`src/rtl/camera_trigger_generator.sv`:
```
// Turns a one-cycle frame strobe into a delayed, width-programmable camera
// exposure trigger and publishes the frame id of each trigger over valid/ready.
module camera_trigger_generator #(
  parameter int CNT_W = 24,
  parameter int ID_W  = 32
) (
  input  logic             clk,
  input  logic             rst_n,
  input  logic             trigger_in,
  input  logic             enable,
  input  logic [CNT_W-1:0] delay_cycles,
  input  logic [CNT_W-1:0] pulse_cycles,
  output logic             cam_trigger,
  output logic             busy,
  output logic             frame_valid,
  input  logic             frame_ready,
  output logic [ID_W-1:0]  frame_id,
  output logic             overrun,
  output logic [15:0]      overrun_count,
  output logic             event_lost,
  output logic [1:0]       dbg_state_o
);

  // Handshake: an event transfers on any clk edge where frame_valid && frame_ready;
  // frame_valid is held with a stable frame_id until then, except that a newer
  // trigger replaces an unaccepted event and flags event_lost.

  typedef enum logic [1:0] {
    S_IDLE  = 2'd0,
    S_DELAY = 2'd1,
    S_PULSE = 2'd2
  } state_t;

  localparam logic [CNT_W-1:0] CNT_ONE = {{(CNT_W-1){1'b0}}, 1'b1};

  state_t           state_q, state_d;
  logic [CNT_W-1:0] cnt_q, cnt_d;
  logic [CNT_W-1:0] width_q, width_d;
  logic             cam_q, cam_d;
  logic             rise;
  logic [CNT_W-1:0] pulse_eff;

  logic [ID_W-1:0]  id_cnt_q, id_cnt_d;
  logic [ID_W-1:0]  frame_id_q, frame_id_d;
  logic             valid_q, valid_d;
  logic             lost_q, lost_d;
  logic             ov_q, ov_d;
  logic [15:0]      ov_cnt_q, ov_cnt_d;
  logic             drop_busy;

  assign pulse_eff = (pulse_cycles == '0) ? CNT_ONE : pulse_cycles;

  // The counter holds "cycles remaining minus one" so terminal count is zero.
  always_comb begin
    state_d = state_q;
    cnt_d   = cnt_q;
    width_d = width_q;
    cam_d   = cam_q;
    rise    = 1'b0;
    case (state_q)
      S_IDLE: begin
        if (trigger_in && enable) begin
          width_d = pulse_eff;
          if (delay_cycles == '0) begin
            state_d = S_PULSE;
            cnt_d   = pulse_eff - CNT_ONE;
            cam_d   = 1'b1;
            rise    = 1'b1;
          end else begin
            state_d = S_DELAY;
            cnt_d   = delay_cycles - CNT_ONE;
          end
        end
      end
      S_DELAY: begin
        if (cnt_q == '0) begin
          state_d = S_PULSE;
          cnt_d   = width_q - CNT_ONE;
          cam_d   = 1'b1;
          rise    = 1'b1;
        end else begin
          cnt_d = cnt_q - CNT_ONE;
        end
      end
      S_PULSE: begin
        if (cnt_q == '0) begin
          state_d = S_IDLE;
          cam_d   = 1'b0;
        end else begin
          cnt_d = cnt_q - CNT_ONE;
        end
      end
      default: begin
        state_d = S_IDLE;
        cam_d   = 1'b0;
      end
    endcase
  end

  // Only triggers arriving while a trigger is in flight count as overruns;
  // a disabled idle block drops triggers silently.
  assign drop_busy = trigger_in && (state_q != S_IDLE);

  always_comb begin
    id_cnt_d   = id_cnt_q;
    frame_id_d = frame_id_q;
    valid_d    = valid_q;
    lost_d     = 1'b0;
    ov_d       = drop_busy;
    ov_cnt_d   = ov_cnt_q;
    if (rise) begin
      id_cnt_d   = id_cnt_q + 1'b1;
      frame_id_d = id_cnt_q;
      valid_d    = 1'b1;
      lost_d     = valid_q && !frame_ready;
    end else if (valid_q && frame_ready) begin
      valid_d = 1'b0;
    end
    if (drop_busy && (ov_cnt_q != 16'hFFFF)) begin
      ov_cnt_d = ov_cnt_q + 16'd1;
    end
  end

  always_ff @(posedge clk or negedge rst_n) begin
    if (!rst_n) begin
      state_q    <= S_IDLE;
      cnt_q      <= '0;
      width_q    <= '0;
      cam_q      <= 1'b0;
      id_cnt_q   <= '0;
      frame_id_q <= '0;
      valid_q    <= 1'b0;
      lost_q     <= 1'b0;
      ov_q       <= 1'b0;
      ov_cnt_q   <= '0;
    end else begin
      state_q    <= state_d;
      cnt_q      <= cnt_d;
      width_q    <= width_d;
      cam_q      <= cam_d;
      id_cnt_q   <= id_cnt_d;
      frame_id_q <= frame_id_d;
      valid_q    <= valid_d;
      lost_q     <= lost_d;
      ov_q       <= ov_d;
      ov_cnt_q   <= ov_cnt_d;
    end
  end

  assign cam_trigger   = cam_q;
  assign busy          = (state_q != S_IDLE);
  assign frame_valid   = valid_q;
  assign frame_id      = frame_id_q;
  assign overrun       = ov_q;
  assign overrun_count = ov_cnt_q;
  assign event_lost    = lost_q;
  assign dbg_state_o   = state_q;

endmodule

```
`config.mk`:
```
export PLATFORM = ihp-sg13g2
export DESIGN_NAME = camera_trigger_generator
export DESIGN_NICKNAME = d
export VERILOG_FILES = /design/src/rtl/camera_trigger_generator.sv
export SDC_FILE = /design/constraint.sdc
export NUM_CORES = 1
export LEC_CHECK = 0
export BUFFER_PORTS_ARGS = -buffer_cell sg13g2_buf_2
export CAP_MARGIN = 20
export CORE_ASPECT_RATIO = 1.4
export CORE_UTILIZATION = 45
export DETAILED_ROUTE_END_ITERATION = 10
export GPL_TIMING_DRIVEN = 1
export PLACE_DENSITY = 0.76
export RECOVER_POWER = 25
export SETUP_SLACK_MARGIN = 0.02
export SYNTH_ARGS = -nofsm -noshare
export SYNTH_HDL_FRONTEND = slang
export SYNTH_SLANG_ARGS = --single-unit
```
`constraint.sdc`:
```
create_clock -name clk -period 5.2 [get_ports clk]
set_clock_uncertainty 0.05 [all_clocks]
set_input_delay 0.78 -clock clk [delete_from_list [all_inputs] [get_ports clk]]
set_output_delay 0.78 -clock clk [all_outputs]
set_load 0.02 [all_outputs]
```
==> impl_metrics.yaml, run 1 <==
synthesis:
  ys_types: 33
  syn_inst: 829
  yosys.area.top_type: "dfrbpq_1"
  yosys-top-cells-area: "dfrbpq_1 47%, mux2_1 6.2%, xnor2_1 5.3%"
  synth_mux_area_frac: 0.0616
  synth-compound-area-share: 0.121
  ys_seq_area_frac: 0.474
  ys_ff_latch: 134
  synth_comb_area_leader: "simple AND/OR/NAND/NOR gates"
  ys_warn_count: 1
  yosys.area_share.simple: 0.230
  synth_most_common_cell: "dfrbpq_1"
  synth_area_per_cell_sq_um: 16.7
  syn_area_sq_um: 13900
  synthTopCellsByCount: "134 x dfrbpq_1, 70 x o21ai_1, 57 x nand2_1"
  syn_nets: 882
  synthFlopType: "dfrbpq_1"
  synth_xor_area_frac: 0.0734
  netlist.area_leader.share: 0.474
critical_path:
  r2r-end: "cnt_q[11]"
  crit_required_ns: 5.39
  cp.arrival_ns: 2.84
  crit_fanout: 8
  r2r_cells: 9
  cp-start-kind: "input pin"
  ff2ff_setup_slack_ns: 2.71
  regToRegStartpoint: "cnt_q[13]"
  critPathKind: "in2reg"
  crit_path_start: "delay_cycles[14]"
  endpoint: "frame_id[1]"
  cp-end-kind: "flop"
clock_network:
  cts.sinks: 134
  cts_resized: 0
  cts_buffers: 49
  root_buffer: "buf_8"
  clk_latency_ns: 0.36
  postCtsSetupBuffers: 0
  cts_hold_buf: 0
  clock_path_buffers: 3
  tritoncts: "done"
  h-tree-depth: 5
  clk_pin_slew_ns: 0.02
min_path:
  hold_class: "reg2reg"
finish:
  n_antenna_cell: 0
  utilization: 0.541
  nets: 1039
  layoutNonFillerInstCount: 990
  num-fill-cells: 1636
  stdcell_area_sq_um: 16300
  drive_gt1_frac: 0.164
  areaGrowthSynthToFinish_pct: 17.8
route:
  drcViolationCount: 0
  routed_wl_mm: 28.5
  route.antenna.remaining_nets: 0
  vias: 6761
  firstDrtPassIters: 5
  drt_iter0_drc: 518
  via_per_inst: 6.83
  wl_per_cell_um: 28.7
place:
  post-place-ws_ns: 2.19
  hpwlAfterDp_mm: 22.2
  placed_cell_area_sq_um: 14800
  place_inst: 935
  portBuffers: 107
  place.gp.congestion: 0.553
global_routing:
  grt_pass1_vias: 6665
  overflow: 0
  grt_max_degree: 17
  track_usage: 0.0859
  antenna_found_initial: 0
  grt_pass1_wl_mm: 44.4
floorplan:
  core_area_sq_um: 30200
  start_util: 0.459
  row_count: 54
  taps: 0
  die_area_sq_um: 44500
  die_w_um: 183
  ioPinCount: 108
  die_h_um: 243
timing:
  worst_slew_pin_slew_ns: 0.642
  setup_violations: 0
  hold_violations: 0
  slew_headroom: 0.744
  slew_viol_final: 0
  fin_crit_sh: 0.510
  whs_ns: 0.235
  setup_tns_ns: 0
  drv_fanout: 1
  timing.final.ws_setup_ns: 2.55
  fin_crit_ns: 2.65
  rsz0062_at_grt: "no"
  max_freq_mhz: 377
pwr:
  finalPower_mw: 3.74
  clockPowerShare: 0.346
  leakage_nw: 976
  p_int_mw: 2.88
  vdd_drop_max_mv: 2.09
  p_per_area_nw_per_um2: 229
  seq_power_share: 0.492
  p_comb_frac: 0.162
  switching_share: 0.230
  power.switching_mw: 0.861
run:
  cap_violations: 0
status:
  violations: "max-fanout violations"
  status: "complete, but fails checks"
-- worst max-delay path, cell delays in order --
cell,delay [ns]
buf_2,0.07
nor4_1,0.41
and4_1,0.27
nand4_1,0.24
a21o_1,0.27
buf_1,0.20
buf_1,0.20
buf_1,0.22
mux2_1,0.18
-- worst min-delay path by stage --
stage,from,to,slack [ns],cells after the start
finish,frame_id[13],frame_id[13],0.24,2
global route,overrun_count[3],overrun_count[3],0.26,1
CTS,frame_id[13],frame_id[13],0.24,2
detailed placement,frame_id[20],frame_id[20],0.23,2
global placement,frame_id[13],frame_id[13],0.22,2
floorplan,id_cnt_q[31],id_cnt_q[31],0.21,1
-- sequential cells by signal, summed over array words and instances, names as in the netlist --
signal and count:
frame_id 32, overrun_count 16, event_lost 1, cnt_q 24
id_cnt_q 32, dbg_state_o 2, width_q 24, frame_valid 1
cam_trigger 1, overrun 1
-- placed cells by master (no fill, tap or decap) --
cell type and count:
nand2_1 57, nor2_1 49, nor4_2 5, a221oi_1 12, nor3_2 1, nor4_1 32, a21oi_2 1, and4_1 9
a21o_1 20, a21oi_1 41, and3_1 5, a22oi_1 21, xor2_1 19, nand3_1 40, buf_1 58, buf_8 33
buf_16 16, dfrbpq_1 134, and2_1 16, or2_1 17, nand2_2 1, nand2b_1 14, nand3b_1 6, nor3_1 33
inv_1 25, or3_1 11, nor2b_1 14, buf_2 105, o21ai_1 70, xnor2_1 51, mux2_1 47, or4_1 4
nand4_1 23
-- final cells by class --
| class | count | area (sq um) | share of cell area |
|---|---|---|---|
| flip-flops and latches | 134 | 6560 | 0.402 |
| clock buffers | 49 | 1500 | 0.0922 |
| inverters | 19 | 103 | 0.00634 |
| clock inverters | 6 | 32.7 | 0.00200 |
| repair buffers | 163 | 1370 | 0.0842 |
| multi-input cells | 619 | 6740 | 0.413 |
-- routing by layer --
metal / up-vias / routed length [um] / track usage
Metal1: 3395 / - / -
Metal3: 232 / 11600 / 0.120
Metal4: 0 / 1540 / 0.00384
Metal5: - / 0 / 0
Metal2: 3134 / 15300 / 0.232
-- power by group through the flow --
stage	combinational, mW	sequential, mW	clock [mW]
after floorplan	0.421	1.83	0
after global placement	0.595	1.85	0
after detailed placement	0.602	1.85	0
after CTS	0.606	1.84	1.31
after global routing	0.668	1.87	1.36
final	0.607	1.84	1.29
-- logic make-up (layout without fill, tap and decap cells) --
logic type,count (synthesis),after routing
and+or+nand+nor,337,337
AOI/OAI and AO/OA,165,165
DFF,134,134
buffers and inverters,76,237
xor gates and xnor gates,70,70
muxes,47,47
No activity file was read; power rests on OpenSTA's default activity.
==> inputs of run 2 (changes only) <==
PLACE_DENSITY = 0.78   (was 0.76)
clock period = 2.3 ns   (was 5.2 ns; I/O delays follow)
==> run 2 against run 1 <==
  * Critical endpoint is now id_cnt_q[30]
  * Sequential power up 130%
  * Sequential share of layout area down 0.80 points
  * Via count up 2.1%
  * Largest power group unchanged
  * Critical path depth down 2
  * Core utilization up 1.1 points
  * Register-to-register slack worse by 2.4 ns
  * Worst hold slack worse by 0.11 ns
  * Clock power up 130%
  * The flow still finishes with violations (max-fanout violations)
  * First-iteration DRC count down 16%
  * Clock-buffer cell count unchanged
  * Power up 130%
==> impl_metrics.yaml, run 2 (synthesis results as in run 1) <==
status:
  status: "complete, but fails checks"
  violations: "max-fanout violations"
route:
  wl_metal3_mm: 12.0
  drcViolationCount: 0
  via_per_inst: 6.68
  routed_wl_mm: 29.3
  vias: 6903
  route.antenna.remaining_nets: 0
  firstDrtPassIters: 4
  routed.top_layer: "Metal5"
  wl_metal4_mm: 2.10
  wl_per_cell_um: 28.3
  drt-metal2-wl_mm: 15.2
  drt_iter0_drc: 433
finish:
  n_antenna_cell: 0
  layout_commonest_cell: "dfrbpq_1"
  nets: 1083
  mostFrequentLayoutCells: "134 x dfrbpq_1, 111 x buf_2, 96 x buf_1, 70 x o21ai_1, 57 x nand2_1"
  areaGrowthSynthToFinish_pct: 20.2
  drive_gt1_frac: 0.162
critical_path:
  endpoint: "id_cnt_q[30]"
  cp-end-kind: "flop"
  cp-start-kind: "flop"
  crit_fanout: 6
  r2r_cells: 7
  critPathKind: "reg2reg"
  r2r-end: "id_cnt_q[30]"
  crit_required_ns: 2.49
  ff2ff_setup_slack_ns: 0.29
  cp.arrival_ns: 2.20
  regToRegStartpoint: "cnt_q[7]"
  crit_path_start: "cnt_q[7]"
timing:
  slew_viol_final: 0
  setup_violations: 0
  rsz0062_at_grt: "no"
  hold_violations: 0
  slew_headroom: 0.841
  fin_crit_ns: 2.01
  timing.final.ws_setup_ns: 0.287
  worst_slew_pin_slew_ns: 0.400
  fin_crit_sh: 0.875
  setup_tns_ns: 0
  max_freq_mhz: 497
  drv_fanout: 1
floorplan:
  start_util: 0.459
  row_count: 54
  ioPinCount: 108
  die_area_sq_um: 44500
  die_h_um: 243
  taps: 0
  die_w_um: 183
  core_area_sq_um: 30200
run:
  cap_violations: 0
clock_network:
  postCtsSetupBuffers: 0
  cts_resized: 0
  clock_path_buffers: 3
  clk_pin_slew_ns: 0.02
  clk_latency_ns: 0.36
  cts.sinks: 134
  root_buffer: "buf_8"
  tritoncts: "done"
  cts_buffers: 49
  h-tree-depth: 5
  cts_hold_buf: 0
place:
  portBuffers: 107
  hpwlAfterDp_mm: 23.0
  post-place-ws_ns: 0.126
  place.gp.congestion: 0.553
pwr:
  power.switching_mw: 1.96
  switching_share: 0.230
  finalPower_mw: 8.50
  p_int_mw: 6.54
  vdd_drop_max_mv: 6.84
  p_per_area_nw_per_um2: 511
  clockPowerShare: 0.343
  leakage_nw: 959
  p_comb_frac: 0.165
  seq_power_share: 0.492
min_path:
  hold_depth: 3
  hold_class: "in2reg"
global_routing:
  overflow: 0
  grt_pass1_vias: 6881
  track_usage: 0.0890
  antenna_found_initial: 0
  grt_max_degree: 17
  grt_pass1_wl_mm: 45.6
run 2: cell count changes in the layout (fill, tap and decap cells not counted), sizes merged:
cell / change
buf: +44
run 2: cell type report:
| class | instances | area (sq um) |
|---|---|---|
| clock buffers | 49 | 1500 |
| flip-flops and latches | 134 | 6560 |
| multi-input cells | 619 | 6740 |
| repair buffers | 207 | 1700 |
| clock inverters | 6 | 32.7 |
| inverters | 19 | 103 |
| fillers | 1609 | 13500 |
run 2: through the flow:
stage / cell area (sq um) / util / std cells / hold slack [ns]
2_1_floorplan: 13900 / - / 829 / 0.210
3_3_place_gp: 15100 / 0.501 / 979 / 0.225
3_5_place_dp: 15100 / 0.501 / 979 / 0.234
4_1_cts: 16600 / 0.552 / 1034 / 0.104
5_1_grt: 16600 / 0.552 / 1034 / 0.103
6_report: 16600 / 0.552 / 1034 / 0.129
run 2: routing by layer:
metal	global-route usage	vias to the layer above
Metal2	0.232	3149
Metal4	0.0100	4
Metal3	0.127	265
Metal1	-	3485
Metal5	0	-
run 2: worst min-delay path by stage:
| stage | start | end |
|---|---|---|
| after floorplan | id_cnt_q[31] | id_cnt_q[31] |
| after global placement | frame_id[12] | frame_id[12] |
| after detailed placement | frame_id[12] | frame_id[12] |
| after CTS | frame_ready | event_lost |
| after global routing | frame_ready | event_lost |
| final | frame_ready | event_lost |
run 2: worst max-delay path, stage by stage (launching register included):
cell	delay, ns
dfrbpq_1	0.24
nor4_1	0.36
nand2_1	0.23
or3_1	0.21
a21o_1	0.19
nor4_2	0.31
nand4_1	0.19
xnor2_1	0.12
run 2: power by group through the flow:
stage	registers [mW]	clock network, mW	logic, mW
3_5_place_dp	4.20	0	1.39
3_3_place_gp	4.18	0	1.37
6_report	4.18	2.92	1.40
5_1_grt	4.23	3.06	1.55
2_1_floorplan	4.13	0	0.951
4_1_cts	4.18	2.94	1.40
==> inputs of run 3 (changes only) <==
CORE_UTILIZATION = 40   (was 45)
PLACE_DENSITY = 0.72   (was 0.78)
==> run 3 against run 2 <==
  * The flow still finishes with violations (max-fanout violations)
  * Register-to-register slack improved by 0.04 ns
  * Clock-buffer cell count is the same
  * Combinational power is essentially flat
  * Worst setup slack improved by 0.044 ns
  * Maximum frequency grew 2.2%
  * Sequential cell count stayed put
  * First-iteration DRC count is 10% higher
  * Power up 0.34%
  * Cell count is 0.29% lower
  * Via count about the same
  * Critical path depth is 2 higher
  * Die area up 10%
  * Critical path type unchanged
==> impl_metrics.yaml, run 3 (synthesis results as in run 1) <==
status:
  status: "complete, but fails checks"
  violations: "max-fanout violations"
pwr:
  vdd_drop_max_mv: 13.4
  p_comb_frac: 0.166
  p_int_mw: 6.54
  leakage_nw: 1170
  clockPowerShare: 0.346
  seq_power_share: 0.488
  power.switching_mw: 1.99
  p_per_area_nw_per_um2: 513
  switching_share: 0.233
route:
  vias: 6907
  route.antenna.remaining_nets: 0
  wl_metal4_mm: 1.89
  firstDrtPassIters: 4
  wl_metal3_mm: 12.6
  wl_per_cell_um: 29.1
  drt_iter0_drc: 478
  drcViolationCount: 0
  routed_wl_mm: 30.0
  via_per_inst: 6.70
  drt-metal2-wl_mm: 15.5
floorplan:
  row_count: 57
  taps: 0
  ioPinCount: 108
  die_h_um: 255
  core_area_sq_um: 33800
  die_area_sq_um: 49100
  die_w_um: 192
  start_util: 0.410
finish:
  multi_input_comb_area_sq_um: 6740
  regArea_sq_um: 6560
  layout_commonest_cell: "dfrbpq_1"
  n_antenna_cell: 0
  utilization: 0.492
  num-fill-cells: 1960
  mostFrequentLayoutCells: "134 x dfrbpq_1, 109 x buf_2, 94 x buf_1, 70 x o21ai_1, 57 x nand2_1"
  areaGrowthSynthToFinish_pct: 20.0
  nets: 1080
  drive_gt1_frac: 0.162
critical_path:
  crit_required_ns: 2.48
  ff2ff_setup_slack_ns: 0.33
  r2r_cells: 9
  cp-start-kind: "flop"
  crit_fanout: 8
  cp-end-kind: "flop"
  r2r-end: "cnt_q[10]"
  regToRegStartpoint: "cnt_q[12]"
  critPathKind: "reg2reg"
  cp.arrival_ns: 2.15
timing:
  rsz0062_at_grt: "no"
  setup_tns_ns: 0
  setup_violations: 0
  slew_headroom: 0.857
  hold_violations: 0
  fin_crit_sh: 0.856
  drv_fanout: 1
  fin_crit_ns: 1.97
  slew_viol_final: 0
  max_freq_mhz: 508
  worst_slew_pin_slew_ns: 0.360
clock_network:
  tritoncts: "done"
  postCtsSetupBuffers: 0
  cts.sinks: 134
  clk_latency_ns: 0.36
  root_buffer: "buf_8"
  cts_buffers: 49
  clock_path_buffers: 3
  cts_resized: 0
  cts_hold_buf: 0
  h-tree-depth: 5
  clk_pin_slew_ns: 0.03
place:
  portBuffers: 107
  hpwlAfterDp_mm: 23.2
  place.gp.congestion: 0.539
global_routing:
  track_usage: 0.0814
  antenna_found_initial: 0
  overflow: 0
  grt_pass1_wl_mm: 46.5
  grt_pass1_vias: 6817
  grt_max_degree: 17
min_path:
  hold_class: "in2reg"
  hp-start: "frame_ready"
  hold_depth: 3
  min_to: "event_lost"
run:
  cap_violations: 0
## run 3: metrics by stage
step | total power, mW | hold slack, ns | setup slack, ns | cell area [sq um] | std cells
2_1_floorplan | 5.08 | 0.210 | 0.377 | 13900 | 829
4_1_cts | 8.57 | 0.0938 | 0.373 | 16600 | 1031
3_3_place_gp | 5.56 | 0.225 | 0.111 | 15100 | 976
6_report | 8.53 | 0.130 | 0.331 | 16600 | 1031
5_1_grt | 8.90 | 0.117 | 0.130 | 16600 | 1031
3_5_place_dp | 5.59 | 0.223 | 0.0528 | 15100 | 976
## run 3: worst max path at each step
stage                     start           end  slack (ns)
2_1_floorplan   delay_cycles[3]  id_cnt_q[30]        0.38
3_3_place_gp   delay_cycles[16]  id_cnt_q[30]        0.11
3_5_place_dp   delay_cycles[14]  id_cnt_q[30]        0.05
4_1_cts                cnt_q[0]     cnt_q[10]        0.37
5_1_grt               cnt_q[16]     cnt_q[10]        0.13
6_report              cnt_q[12]     cnt_q[10]        0.33
## run 3: per-layer routing
metal | vias up | share of wire | GRT usage
Metal5 | - | 0.00073 | 0
Metal4 | 5 | 0.063 | 0.00364
Metal3 | 277 | 0.42 | 0.120
Metal2 | 3143 | 0.52 | 0.211
Metal1 | 3482 | - | -
## run 3: final cells by class
type / instances / area share
Timing Repair Buffer: 204 / 0.101
Clock buffer: 49 / 0.0905
Clock inverter: 6 / 0.00196
Sequential cell: 134 / 0.395
Inverter: 19 / 0.00622
Multi-Input combinational cell: 619 / 0.405
## run 3: critical path, stage by stage, from the launching register on
cell and delay, ns:
dfrbpq_1 0.22, nor4_1 0.31, nand3_1 0.21, nor4_2 0.26, buf_1 0.17, nor2_1 0.06
buf_1 0.18, a21o_1 0.15, a221oi_1 0.17, o21ai_1 0.07
## run 3: power groups by stage
stage	sequential, mW	combinational [mW]	clock [mW]
2_1_floorplan	4.13	0.951	0
3_3_place_gp	4.18	1.39	0
3_5_place_dp	4.19	1.40	0
4_1_cts	4.16	1.41	2.99
5_1_grt	4.22	1.57	3.11
6_report	4.16	1.42	2.95
